<file path="src/rtl/otter_enc_pkg.sv">
// Shared types and helpers for the RV32I instruction encoder.
// The IMM_RANGE_CHECK_EN build option is consumed by imm_pack, not here.
package otter_enc_pkg;

  typedef enum logic [2:0] {
    FMT_R = 3'd0,
    FMT_I = 3'd1,
    FMT_S = 3'd2,
    FMT_B = 3'd3,
    FMT_U = 3'd4,
    FMT_J = 3'd5
  } fmt_t;

  localparam logic [31:0] NOP_INSTR = 32'h0000_0013;

  // fmt is kept raw so the illegal codes 6/7 survive to the packer.
  typedef struct packed {
    logic [2:0]  fmt;
    logic [6:0]  opcode;
    logic [4:0]  rd;
    logic [4:0]  rs1;
    logic [4:0]  rs2;
    logic [2:0]  funct3;
    logic [6:0]  funct7;
    logic [31:0] imm;
  } enc_fields_t;

  // True when v is the sign extension of its low 'width' bits.
  function automatic logic fits_signed(input logic [31:0] v, input int unsigned width);
    logic [31:0] hi;
    hi = $signed(v) >>> (width - 1);
    return (hi == '0) || (hi == '1);
  endfunction

endpackage

</file>
<file path="src/rtl/imm_pack.sv">
// Combinational packer: scatters immediate bits into the RV32I format layout.
// IMM_RANGE_CHECK_EN adds the immediate legality check; otherwise only bad fmt errors.
module imm_pack
  import otter_enc_pkg::*;
(
  input  enc_fields_t fields_i,
  output logic [31:0] instr_o,
  output logic        err_o
);

  logic [31:0] imm;
  logic        fmt_bad;
  logic        imm_bad;

  assign imm = fields_i.imm;

  always_comb begin
    // NOTE: every output gets a default first so no path through the case infers a latch.
    instr_o = NOP_INSTR;
    fmt_bad = 1'b0;
    case (fields_i.fmt)
      FMT_R: instr_o = {fields_i.funct7, fields_i.rs2, fields_i.rs1, fields_i.funct3,
                        fields_i.rd, fields_i.opcode};
      FMT_I: instr_o = {imm[11:0], fields_i.rs1, fields_i.funct3, fields_i.rd, fields_i.opcode};
      FMT_S: instr_o = {imm[11:5], fields_i.rs2, fields_i.rs1, fields_i.funct3,
                        imm[4:0], fields_i.opcode};
      FMT_B: instr_o = {imm[12], imm[10:5], fields_i.rs2, fields_i.rs1, fields_i.funct3,
                        imm[4:1], imm[11], fields_i.opcode};
      FMT_U: instr_o = {imm[31:12], fields_i.rd, fields_i.opcode};
      FMT_J: instr_o = {imm[20], imm[10:1], imm[11], imm[19:12], fields_i.rd, fields_i.opcode};
      default: fmt_bad = 1'b1;
    endcase
  end

`ifdef IMM_RANGE_CHECK_EN
  // Illegal immediates are still packed by truncation above; only the flag differs.
  always_comb begin
    imm_bad = 1'b0;
    case (fields_i.fmt)
      FMT_I, FMT_S: imm_bad = !fits_signed(imm, 12);
      FMT_B:        imm_bad = !fits_signed(imm, 13) || imm[0];
      FMT_U:        imm_bad = |imm[11:0];
      FMT_J:        imm_bad = !fits_signed(imm, 21) || imm[0];
      default:      imm_bad = 1'b0;
    endcase
  end
`else
  assign imm_bad = 1'b0;
`endif

  assign err_o = fmt_bad | imm_bad;

endmodule

</file>
<file path="src/rtl/instr_encoder.sv">
// Two-stage valid/ready RV32I instruction encoder with saturating error counter.
// Define IMM_RANGE_CHECK_EN to flag out-of-range immediates as well as illegal fmt.
module instr_encoder
  import otter_enc_pkg::*;
#(
  parameter int ERR_CNT_W = 8
) (
  input  logic                 CLK,
  input  logic                 RST_N,
  input  logic                 in_valid,
  output logic                 in_ready,
  input  logic [2:0]           fmt,
  input  logic [6:0]           opcode,
  input  logic [4:0]           rd,
  input  logic [4:0]           rs1,
  input  logic [4:0]           rs2,
  input  logic [2:0]           funct3,
  input  logic [6:0]           funct7,
  input  logic [31:0]          imm,
  output logic                 out_valid,
  input  logic                 out_ready,
  output logic [31:0]          out_instr,
  output logic                 out_err,
  output logic [ERR_CNT_W-1:0] err_count
);

  enc_fields_t            fields_d, fields_q;
  logic                   v1_q, v2_q;
  logic [31:0]            pack_instr, instr_q;
  logic                   pack_err, err_q;
  logic                   ld1, ld2;
  logic [ERR_CNT_W-1:0]   err_cnt_d, err_cnt_q;

  // Each stage advances when it is empty or its consumer is taking its word.
  assign ld2      = !v2_q || out_ready;
  assign ld1      = !v1_q || ld2;
  assign in_ready = !v1_q || !v2_q || out_ready;

  assign fields_d = '{fmt: fmt, opcode: opcode, rd: rd, rs1: rs1, rs2: rs2,
                      funct3: funct3, funct7: funct7, imm: imm};

  always_ff @(posedge CLK or negedge RST_N) begin
    if (!RST_N) begin
      v1_q     <= 1'b0;
      fields_q <= '0;
    end else if (ld1) begin
      // NOTE: non-blocking assignments so every register samples pre-edge values.
      v1_q <= in_valid;
      if (in_valid) fields_q <= fields_d;
    end
  end

  imm_pack u_imm_pack (
    .fields_i (fields_q),
    .instr_o  (pack_instr),
    .err_o    (pack_err)
  );

  always_ff @(posedge CLK or negedge RST_N) begin
    if (!RST_N) begin
      // NOTE: payload is reset too, so out_instr/out_err read 0 straight after reset.
      v2_q    <= 1'b0;
      instr_q <= '0;
      err_q   <= 1'b0;
    end else if (ld2) begin
      v2_q <= v1_q;
      if (v1_q) begin
        instr_q <= pack_instr;
        err_q   <= pack_err;
      end
    end
  end

  always_comb begin
    err_cnt_d = err_cnt_q;
    if (v2_q && out_ready && err_q && (err_cnt_q != '1)) err_cnt_d = err_cnt_q + 1'b1;
  end

  always_ff @(posedge CLK or negedge RST_N) begin
    if (!RST_N) err_cnt_q <= '0;
    else        err_cnt_q <= err_cnt_d;
  end

  assign out_valid = v2_q;
  assign out_instr = instr_q;
  assign out_err   = err_q;
  assign err_count = err_cnt_q;

endmodule

</file>
<file path="config.mk">
export PLATFORM = asap7
export DESIGN_NAME = instr_encoder
export DESIGN_NICKNAME = d
export VERILOG_FILES = /design/src/rtl/otter_enc_pkg.sv /design/src/rtl/imm_pack.sv /design/src/rtl/instr_encoder.sv
export SDC_FILE = /design/constraint.sdc
export NUM_CORES = 1
export LEC_CHECK = 0
export BUFFER_PORTS_ARGS = -buffer_cell BUFx2_ASAP7_75t_R
export CORE_MARGIN = 2.5
export CORE_UTILIZATION = 56
export CORNER = BC
export DETAILED_ROUTE_END_ITERATION = 7
export PLACE_DENSITY_LB_ADDON = 0.2
export SYNTH_ARGS = -nofsm -noshare
export SYNTH_HDL_FRONTEND = slang
export SYNTH_HIERARCHICAL = 1
export SYNTH_MINIMUM_KEEP_SIZE = 0
export SYNTH_SLANG_ARGS = --single-unit
</file>
<file path="constraint.sdc">
# times in ps, capacitances in fF
create_clock -name CLK -period 210 [get_ports CLK]
set_input_delay 0 -clock CLK [delete_from_list [all_inputs] [get_ports CLK]]
set_output_delay 0 -clock CLK [all_outputs]
set_load 1 [all_outputs]
</file>
# Word-level counts from Yosys, hierarchy flattened
# Cells that the tools add are included.
[totals] ff_bits=110 input_bits=71 out_inout_bits=43 wordCells=35
[op_classes] add_sub_neg=1 n_eq_ne=6 mux=2 reduce_logical=13
[op_table] op="$pmux 32 s6" n=1
[op_table] op="$add 8x1->8 const B" n=1
[op_table] op="$ne 8x8->1 const B" n=1
[op_table] op="$eq 3x2->1 const B" n=2
[op_table] op="$eq 3x3->1 const B" n=2
[op_table] op="$reduce_or 6->1" n=1
[op_table] op="$logic_or 1x1->1" n=4
[op_table] op="$reduce_and 2->1" n=2
[op_table] op="$eq 3x1->1 const B" n=1
[op_table] op="$logic_and 1x1->1" n=3
[op_table] op="$logic_not 3->1" n=1
[op_table] op="$logic_not 1->1" n=2
[op_table] op="$mux 1" n=1

# Longest topological paths before layout
[depth] depth_word=4 ltp_mapped=7 depth_no_buf=6

# Hierarchy
# Netlist, hierarchy kept.
[by_module_without_submodules] module="instr_encoder" n_inst=1 cells_each=475 area_per_inst_um2=70.174 seq_area_each_um2=41.699
[by_module_without_submodules] module="imm_pack" n_inst=1 cells_each=89 area_per_inst_um2=9.010 seq_area_each_um2=0.000

# Worst setup path before layout
# No wires, ideal clock.
[synth_timing] path_kind="reg2reg" start="register v2_q (netlist: out_valid)" end="register fields_q[48] (netlist bit)" setup_time_ps=14.6 arrival_time_ps=158.3 t_required_ps=195.4 setup_slack_ps=37.1 path_stages_with_launch=7 n_path_buf=2 synth_period_minus_slack_ps=172.9 cell_sequence="DFFASRHQNx1 -> OR3x2 -> AND2x4 -> BUFx6f -> BUFx2 -> NOR2x1 -> AO21x2"
[synth_between] elab_chain_len=4
[synth_rtl] element="start, declared" line="instr_encoder.sv:28" rtl="logic v1_q, v2_q;"
[synth_rtl] element="start signal, assigned" line="instr_encoder.sv:66" rtl="v2_q <= v1_q;"
[synth_rtl] element="$logic_not 1->1" line="instr_encoder.sv:35" rtl="assign ld2 = !v2_q || out_ready;"
[synth_rtl] element="$logic_or 1x1->1" line="instr_encoder.sv:35"
[synth_rtl] element="$logic_or 1x1->1" line="instr_encoder.sv:36" rtl="assign ld1 = !v1_q || ld2;"
[synth_rtl] element="$reduce_and 2->1 (no line)"
[synth_rtl] element="end signal, assigned" line="instr_encoder.sv:49" rtl="if (in_valid) fields_q <= fields_d;"
[synth_rtl] element="end, declared" line="instr_encoder.sv:27" rtl="enc_fields_t fields_d, fields_q;"
# Every way passes these cells.
# A chain may end at the register's enable or synchronous reset.

# Final worst setup path
[layout_timing] start="register v2_q (netlist: out_valid)" end="register fields_q[29] (netlist bit)"
# The elaborated chain is that of the path after synthesis.

==> results.md <==
- Total track usage: 8.01%
- Final count of negative-setup-slack endpoints: 0
- Unique cell type count in the Yosys netlist: 29
- Final Cycle Share: 95.4%
- CP max-delay cell: DFFASRHQNx1
- Simple logic cell fraction of the synthesized area: 15.6%
- Top delay family on crit path: simple AND/OR/NAND/NOR gates
- Placed insts: 861
- RR Startpoint: out_valid
- Leak Pwr: 52.7 nW
- Clock Skew: 5.44 ps
- Worst skew pair latency: 52 ps
- Crit path launch type: flip-flop
- Core area: 137 sq um
- Worst path depth: 6
- Tightest Hold Check Type: in -> async
- Via count: 6763
- Die X-Extent: 16.9 um
- Largest family of logic cells by synthesized area: compound AO/OA/AOI/OAI gates
- Clock sinks: 110
- Final Worst Setup Slack: 9.65 ps
- Final min period: 200 ps
- Fin cells: 1157
- Routed WL: 2.16 mm
- CP required: 249 ps
- Worst Path Arrival: 239 ps
- Max Fanout on Critical Path: 27
- Die height: 16.9 um
- Area delta synth->final: 46.7%
- Status: complete, no violations
- Num CTS Buffers: 9
- Sequential standard cell area: 41.7 sq um
- Rel. slew slack: 67.3%
- Critical path cell sequence: OR3x2 -> AND2x4 -> BUFx6f -> NOR2x1 -> AO21x2 -> BUFx2
- Seq/Total Area, Yosys: 52.7%
- Htree depth: 3
- Fraction of layout cells with a size suffix above 1: 47.4%
- Layout fillers: 548
- Post-synth top area share: 52.7%
- Final Power: 2.32 mW
- CP endpoint kind: flip-flop
- Cell taking the most area after synthesis: DFFASRHQNx1
- Post-synthesis compound-gate area fraction: 20.7%
- Final antenna-violating net count: 0
- R2R depth: 6
- Syn_area_per_cell: 0.140 sq um
- I/O pin total: 114
- Final Max Tran Viols: 0
- Slowest stage delay, CP: 46 ps
- Synth Cell Area: 79.2 sq um
- HPWL Detailed: 1.28 mm
- DIE AREA: 285 sq um
- Pre-antenna DRT Iters: 4
- Vias in the first global route: 5909
- CP Buf/Inv Count: 2
- Via-to-Cell Ratio: 5.85
- CP endpoint: fields_q[29]
- Max cap viols: 0
- Placed inst area: 93.9 sq um
- First-pass GRT wire length: 2.98 mm
- Top post-synthesis cells by area: DFFASRHQNx1, NOR2x1, AO21x1, INVx1, AO21x2
- Worst r2r dst: fields_q[29]
- Hold slack: 2.12 ps
- Post-route setup TNS: 0 ps
- DP Worst Slack: 32.6 ps
- Ant diodes: 0
- Unrepaired setup endpoints after global routing: no
- GRT overflow: 0
- DR iter-0 viols: 195
- CTS root buf: BUFx4
- Critical Path Start: out_valid
- Final non-filler cell area: 116 sq um
- Initial core utilization: 57.7%
- CP Class: reg -> reg
- Pwr/cell area: 20000 nW/um^2
- Site Rows: 43
- Syn Inst Count: 564
- Final net count: 1137
- Final hold viol count: 0
- Fin util: 84.6%
- # Post-CTS Setup Buffers: 0
- Drt drc: 0
- Adder-Cell Fraction of Synth Area: 0%
- Port Buffers: 113
- Synth warn: 33
- Reg2reg setup slack: 10 ps
- Flops & latches, synth: 110
- Max Root-Sink Buffers: 2
- Fmax: 4990 MHz
- Xor and xnor area share after synthesis: 0.608%
- Slew @ Worst Pin: 105 ps
- Largest net degree at the start of global routing: 41
- GPL Wtd Cong: 0.547
- Max VDD drop: 9.45 mV
- Multi-input logic area: 29.2 sq um
- WL/cell: 1.87 um
- CTS tree: built
- Clock slew at the register clock pins of the worst setup and hold paths: 25 ps
[where the power goes]
| group | internal (mW) | switching, mW |
|---|---|---|
| combinational | 0.499 | 0.386 |
| clock | 0.195 | 0.264 |
| sequential | 0.840 | 0.135 |
| total | 1.53 | 0.785 |
[state kept, by name (all words and copies together), names as in the netlist]
register   flops
fields_q      67
out_instr     32
err_count      8
out_err        1
out_valid      1
v1_q           1
[tightest hold or removal path: stages]
cell	delay, ps
BUFx2	10
BUFx2	11
BUFx2	11
BUFx2	20
BUFx6f	24
[worst min path at each step]
| stage | to | slack (ps) | cells after the start |
|---|---|---|---|
| CTS | fields_q[0] | -40 | 2 |
| floorplan | err_count[0] | -17 | 0 |
| finish | fields_q[52] | 2 | 5 |
| global placement | v1_q | 15 | 3 |
| detailed placement | fields_q[16] | 15 | 2 |
| global route | fields_q[38] | 1 | 5 |
[cells in the final DEF, fill, tap and decap left out, types with 4 or more instances in the layout]
| master | instances |
|---|---|
| AO21x1 | 86 |
| INVx1 | 114 |
| OR4x1 | 6 |
| NAND2x1 | 4 |
| NOR2x1 | 103 |
| AO21x2 | 36 |
| BUFx3 | 7 |
| DFFASRHQNx1 | 110 |
| BUFx4 | 9 |
| BUFx2 | 394 |
| BUFx6f | 11 |
| OA21x2 | 15 |
| AO22x1 | 22 |
| TIEHIx1 | 110 |
| AND2x2 | 17 |
[per-layer routing]
metal / GRT usage, % / vias up / wire, um
M7: 0 / - / 0
M6: 0 / 0 / 0
M5: 1.83 / 0 / 83
M4: 3.49 / 74 / 245
M3: 17.2 / 488 / 1130
M2: 16.4 / 3550 / 699
M1: - / 2651 / -
[synth_stat cells]
cell type and number:
NOR2x1 103, OR3x2 1, AO21x2 36, AO21x1 86
AND2x4 2, OA21x2 15, BUFx4f 1, BUFx3 7
INVx3 1, OR3x1 1, BUFx12f 1, AO221x1 1
OR2x2 2, AOI22x1 1, AND2x2 17, INVx1 114
OAI21x1 1, TIEHIx1 1, BUFx6f 8, AO22x1 22
AOI21x1 1, NAND2x1 4, BUFx2 12, DFFASRHQNx1 110
OA211x2 2, XNOR2x2 3, AND3x1 3, INVx2 2
OR4x1 6
[logic make-up after synthesis]
logic type / count (synthesis)
xor gates and xnor gates: 3
DFF: 110
and+or+nand+nor: 139
AOI/OAI and AO/OA: 165
other: 1
buffers and inverters: 146
[cell type report]
type / instances / area share [%]
Timing Repair Buffer: 411 / 26.6
Inverter: 117 / 4.46
Clock inverter: 3 / 0.251
Sequential cell: 110 / 35.9
Tap cell: 86 / 2.16
Clock buffer: 13 / 1.36
Tie cell: 110 / 4.14
Multi-Input combinational cell: 307 / 25.2
[repair_timing]
item	CTS	global route
hold buffers	178	102
endpoints found under the hold margin	100	100
gates resized for setup	0	0
No activity file was read; power rests on OpenSTA's default activity.
